--- config.mk ---
export PLATFORM = asap7
export DESIGN_NAME = branch_predictor
export DESIGN_NICKNAME = d
export VERILOG_FILES = /design/src/rtl/bp_pkg.sv /design/src/rtl/bp_counter2.sv /design/src/rtl/branch_predictor.sv
export SDC_FILE = /design/constraint.sdc
export NUM_CORES = 2
export LEC_CHECK = 0
export BUFFER_PORTS_ARGS = -buffer_cell BUFx2_ASAP7_75t_R
export CORE_MARGIN = 3
export CORE_UTILIZATION = 63
export CORNER = BC
export DETAILED_ROUTE_END_ITERATION = 8
export PLACE_DENSITY = 0.85
export SYNTH_ARGS = -nofsm -noshare
export SYNTH_HDL_FRONTEND = slang
export SYNTH_SLANG_ARGS = --single-unit
--- constraint.sdc ---
# times in ps, capacitances in fF
create_clock -name clk -period 400 [get_ports clk]
set_input_delay 20 -clock clk [delete_from_list [all_inputs] [get_ports clk]]
set_output_delay 20 -clock clk [all_outputs]
set_load 2 [all_outputs]
--- src/rtl/bp_pkg.sv ---
// rtl/bp_pkg.sv - shared counter encodings and PC field helpers for the branch predictor
package bp_pkg;

    localparam logic [1:0] CTR_SN = 2'b00;
    localparam logic [1:0] CTR_WN = 2'b01;
    localparam logic [1:0] CTR_WT = 2'b10;
    localparam logic [1:0] CTR_ST = 2'b11;

    // Helpers work on a 64-bit container; callers cast the result down to IDXW/TAGW.
    function automatic logic [63:0] bp_index(input logic [63:0] pc, input int unsigned idxw);
        return (pc >> 2) & ((64'd1 << idxw) - 64'd1);
    endfunction

    function automatic logic [63:0] bp_tag(input logic [63:0] pc, input int unsigned idxw);
        return pc >> (idxw + 2);
    endfunction

endpackage

--- src/rtl/bp_counter2.sv ---
// rtl/bp_counter2.sv - next state of a 2-bit saturating direction counter
import bp_pkg::*;

module bp_counter2 (
    input  logic [1:0] state,
    input  logic       taken,
    input  logic       force_st,
    output logic [1:0] next
);

    always_comb begin
        next = state;
        if (force_st) begin
            next = CTR_ST;
        end else if (taken) begin
            if (state != CTR_ST) next = state + 2'd1;
        end else begin
            if (state != CTR_SN) next = state - 2'd1;
        end
    end

endmodule

--- src/rtl/branch_predictor.sv ---
// rtl/branch_predictor.sv - direct-mapped BTB with 2-bit counters, mispredict detection and statistics
import bp_pkg::*;

module branch_predictor #(
    parameter int XLEN    = 32,
    parameter int ENTRIES = 16,
    parameter int STATW   = 32
) (
    input  logic             clk,
    input  logic             reset,
    input  logic             flush_all,
    input  logic [XLEN-1:0]  pc_f,
    output logic             hit_f,
    output logic             pred_taken_f,
    output logic [XLEN-1:0]  pred_pc_f,
    input  logic             upd_valid,
    input  logic             upd_is_jump,
    input  logic [XLEN-1:0]  upd_pc,
    input  logic             upd_taken,
    input  logic [XLEN-1:0]  upd_target,
    input  logic             upd_pred_taken,
    input  logic [XLEN-1:0]  upd_pred_pc,
    output logic             mispredict_e,
    output logic [XLEN-1:0]  redirect_pc_e,
    output logic [STATW-1:0] cnt_branches,
    output logic [STATW-1:0] cnt_mispredicts
);

    localparam int IDXW = $clog2(ENTRIES);
    localparam int TAGW = XLEN - IDXW - 2;

    logic [ENTRIES-1:0] valid;
    logic [TAGW-1:0]    tag_mem    [ENTRIES];
    logic [XLEN-1:0]    target_mem [ENTRIES];
    logic [1:0]         ctr_mem    [ENTRIES];

    logic [IDXW-1:0] idx_f, idx_u;
    logic [TAGW-1:0] tag_f, tag_u;
    logic            hit_u;
    logic [1:0]      ctr_next;
    logic [XLEN-1:0] actual_next;

    // Direction travels down the pipe only as part of upd_pred_pc.
    logic unused_pred_taken;
    assign unused_pred_taken = upd_pred_taken;

    assign idx_f = IDXW'(bp_index(64'(pc_f), IDXW));
    assign tag_f = TAGW'(bp_tag(64'(pc_f), IDXW));
    assign idx_u = IDXW'(bp_index(64'(upd_pc), IDXW));
    assign tag_u = TAGW'(bp_tag(64'(upd_pc), IDXW));

    assign hit_f        = valid[idx_f] && (tag_mem[idx_f] == tag_f);
    assign pred_taken_f = hit_f && ctr_mem[idx_f][1];
    assign pred_pc_f    = pred_taken_f ? target_mem[idx_f] : pc_f + XLEN'(4);

    assign actual_next   = upd_taken ? upd_target : upd_pc + XLEN'(4);
    assign mispredict_e  = upd_valid && (upd_pred_pc != actual_next);
    assign redirect_pc_e = upd_valid ? actual_next : '0;

    assign hit_u = valid[idx_u] && (tag_mem[idx_u] == tag_u);

    bp_counter2 u_counter (
        .state    (ctr_mem[idx_u]),
        .taken    (upd_taken),
        .force_st (upd_is_jump),
        .next     (ctr_next)
    );

    always_ff @(posedge clk or negedge reset) begin
        if (!reset) begin
            valid <= '0;
            for (int i = 0; i < ENTRIES; i++) begin
                tag_mem[i]    <= '0;
                target_mem[i] <= '0;
                ctr_mem[i]    <= CTR_SN;
            end
        end else if (flush_all) begin
            valid <= '0;
        end else if (upd_valid) begin
            if (hit_u) begin
                ctr_mem[idx_u] <= ctr_next;
                if (upd_taken || upd_is_jump) target_mem[idx_u] <= upd_target;
            end else if (upd_taken) begin
                valid[idx_u]      <= 1'b1;
                tag_mem[idx_u]    <= tag_u;
                target_mem[idx_u] <= upd_target;
                ctr_mem[idx_u]    <= upd_is_jump ? CTR_ST : CTR_WT;
            end
        end
    end

    always_ff @(posedge clk or negedge reset) begin
        if (!reset) begin
            cnt_branches    <= '0;
            cnt_mispredicts <= '0;
        end else begin
            if (upd_valid && (cnt_branches != '1))
                cnt_branches <= cnt_branches + STATW'(1);
            if (mispredict_e && (cnt_mispredicts != '1))
                cnt_mispredicts <= cnt_mispredicts + STATW'(1);
        end
    end

endmodule

==> summary.md <==
| Metric | Value |
|---|---|
| Internal cell power | 7.00 mW |
| Startpoint types | flip-flop |
| Most frequent cells in the layout | DFFASRHQNx1 (1040), TIEHIx1 (1040), INVx1 (775) |
| Clock Tree Buf Depth | 3 |
| Area Growth Syn to Fin | 16.3% |
| Xor-xnor portion of the synthesized cell area | 0.0208 |
| Pwr Density | 9340 nW/µm² |
| Worst slew pin tran | 348 ps |
| Number of synthesized register bits | 1040 |
| Worst Path Required | 380 ps |
| CTS H-tree lvls | 2 |
| CTS root buf | BUFx8 |
| Reg clk slew, reported paths | 21 ps |
| Worst reg-to-reg setup slack | -22 ps |
| Status | complete, but fails checks |
| Main combinational cell family by area after synthesis | compound AO/OA/AOI/OAI gates |
| Launch point of the worst reg-to-reg path | tag_mem[10] |
| Final net count | 9222 |
| Sequential share of power | 0.416 |
| HPWL after DPL | 22.8 mm |
| Fin area | 1130 µm² |
| Die W | 45.3 µm |
| CTS tree | done |
| Max FO, Critical Path | 8 |
| Post-route ant nets | 0 |
| Final Power | 10.5 mW |
| Via count | 86500 |
| Post-synthesis adder-cell area fraction | 0.000270 |
| Maxcap violations | 0 |
| HP Class | input port to flip-flop |
| Gpl congestion | 0.693 |
| Clock skew | 14.0 ps |
| Simple-Gate Fraction of Synth Area | 0.232 |
| Area post-placement | 1070 µm² |
| CORE AREA | 1520 µm² |
| Crit end category | output pin |
| CP Launch Point | tag_mem[105] |
| GRT Total Usage | 0.184 |
| Yosys cell types | 46 |
| # IOs | 266 |
| Setup ws final | -70.3 ps |
| Fin. max-slew vios | 41 |
| Sum Neg Setup Slack | -4729 ps |
| Comb pwr share | 0.296 |
| CP Capture Point | pred_pc_f[15] |
| Largest net degree at the start of global routing | 131 |
| Compound-Gate Fraction of Synth Area | 0.248 |
| # diodes | 0 |
| Clk pwr share | 0.288 |
| Syn avg cell area | 0.131 µm² |
| Largest area contributor in the netlist | DFFASRHQNx1 |
| IO buf count | 264 |
| Synthesized cell area | 971 µm² |
| Area share of the largest cell type after synthesis | 0.406 |
| Worst rel slew slack | -0.0873 |
| # setup viols final | 486 |
| WS Path Type | flip-flop to output pin |
| Synth Instances | 7392 |
| Fraction of layout instances using a drive strength above 1 | 0.319 |
| Post-synthesis sequential area ratio | 0.406 |
| Tcrit/Tclk final | 1.18 |
| Yosys warnings | 1 |
| Via-per-instance ratio | 9.11 |
| Initial Util | 0.637 |
| Failing checks | max-slew violations, negative setup slack |
| DIE AREA | 2050 µm² |
| Die height | 45.3 µm |
| Top area cells in the synthesized netlist | DFFASRHQNx1 (41%), OA211x2 (7.4%), OR3x1 (6.5%) |
| WP data arrival | 450 ps |
| Peak Freq | 2130 MHz |
| CTS Buf Count | 54 |
| Fin. Hold Viols | 0 |
| Clk sinks | 1040 |
| Sw Pwr | 3.55 mW |
| Min Tclk post-route | 470 ps |
| WHS | 7.59 ps |
| DP Worst Slack | -30.7 ps |
| Static Leakage | 669 nW |
| Clock latency on the worst-skew pair | 92 ps |
| GRT Residual Overflow | 0 |
| FP Rows | 144 |
| Peak supply drop | 0.00528 V |
| Initial DRC count | 3144 |
| Overall routed net length | 33.9 mm |
| Worst-case reg-to-reg path depth | 15 |
| Drt drc | 0 |
| RR Endpoint | target_mem[119] |
| Unrepaired setup endpoints after global routing | true |
| Pre-antenna DRT Iters | 7 |
| Dpl cells | 9034 |
| Layout Utilization | 0.741 |
| Fin cells | 9493 |
| Vias in the first global route | 73100 |
| First-pass GRT wire length | 46.3 mm |
| Switching share of power | 0.336 |
| Routed len/inst | 3.57 µm |
==> worst min path at each step <==
stage	from	slack, ps	endpoint	cells after the start
final	upd_pc[14]	8	tag_mem[268]	6
after detailed placement	reset	27	target_mem[110]	1
after floorplan	reset	3	cnt_branches[0]	0
after global placement	reset	27	target_mem[110]	1
after CTS	upd_pred_pc[23]	0.007	cnt_mispredicts[31]	6
after global routing	upd_pc[28]	5	tag_mem[152]	6
==> cells in the mapped netlist (all sizes together) <==
| master | count |
|---|---|
| XOR2 | 26 |
| AOI22 | 16 |
| NAND3 | 16 |
| OR2 | 45 |
| AOI211 | 31 |
| OA21 | 471 |
| AND2 | 151 |
| OA22 | 8 |
| XNOR2 | 99 |
| AND3 | 525 |
| TIEHI | 1 |
| OA211 | 618 |
| AND5 | 12 |
| AO21 | 516 |
| OR4 | 73 |
| AO32 | 21 |
| AO211 | 1 |
| AO31 | 2 |
| OA33 | 6 |
| AO22 | 22 |
| OR3 | 721 |
| OAI22 | 6 |
| DFFASRHQN | 1040 |
| AOI221 | 1 |
| AOI21 | 230 |
| NOR2 | 185 |
| NAND2 | 625 |
| NOR3 | 12 |
| AO222 | 1 |
| BUF | 731 |
| OAI21 | 235 |
| AO33 | 6 |
| AND4 | 96 |
| MAJ | 2 |
| OR5 | 39 |
| OA31 | 8 |
| AO221 | 14 |
| INV | 780 |
==> critical path, stage by stage, from the launching register on <==
cell and delay, ps:
DFFASRHQNx1 52, AND2x2 23, AO21x1 16, AO22x2 19, OR3x1 26, AO33x2 31, OR5x1 31, OR4x1 23
OR4x2 42, BUFx6f 21, BUFx6f 17, OR3x1 21, OA21x2 15, BUFx6f 13
==> per-layer routing <==
layer	routed length (µm)	track usage	up-vias
M7	100	0.00355	-
M2	7200	0.365	44900
M1	-	-	27800
M6	169	0.00317	26
M4	7890	0.0882	1757
M3	16100	0.371	11800
M5	2440	0.0754	130
==> logic make-up after synthesis <==
kind of cell    count (synthesis)
flops                        1040
compound gates               2213
fa+ha+maj                       2
buf+inv                      1511
xor+xnor                      125
other cells                     1
simple gates                 2500
==> flip-flops by register name, summed over array words and instances (netlist names) <==
name and count:
cnt_mispredicts 32, tag_mem 416, ctr_mem 32, cnt_branches 32, valid 16, target_mem 512
==> power by group through the flow <==
stage	sequential [mW]	clock (mW)	combinational, mW
3_5_place_dp	4.47	0	2.89
3_3_place_gp	4.45	0	2.85
6_report	4.39	3.04	3.12
5_1_grt	4.41	3.10	3.20
4_1_cts	4.39	2.99	2.97
2_1_floorplan	4.42	0	2.27
==> timing repair <==
item	in CTS	in global routing
hold buffers	224	0
setup buffers	7	86
gates cloned	2	39
pin swaps	22	143
resized for setup	35	186
endpoints found under the hold margin	1556	0
setup endpoints to repair	34	225
==> layout make-up <==
type	instances	area [µm²]
Timing Repair Buffer	1329	133
Tap cell	361	10.5
Sequential cell	1040	394
Tie cell	1040	45.5
Inverter	780	34.2
Clock buffer	79	21.2
Fill cell	6924	394
Multi-Input combinational cell	4842	489
Clock inverter	22	2.67
Power figures use the tool's default switching activity.
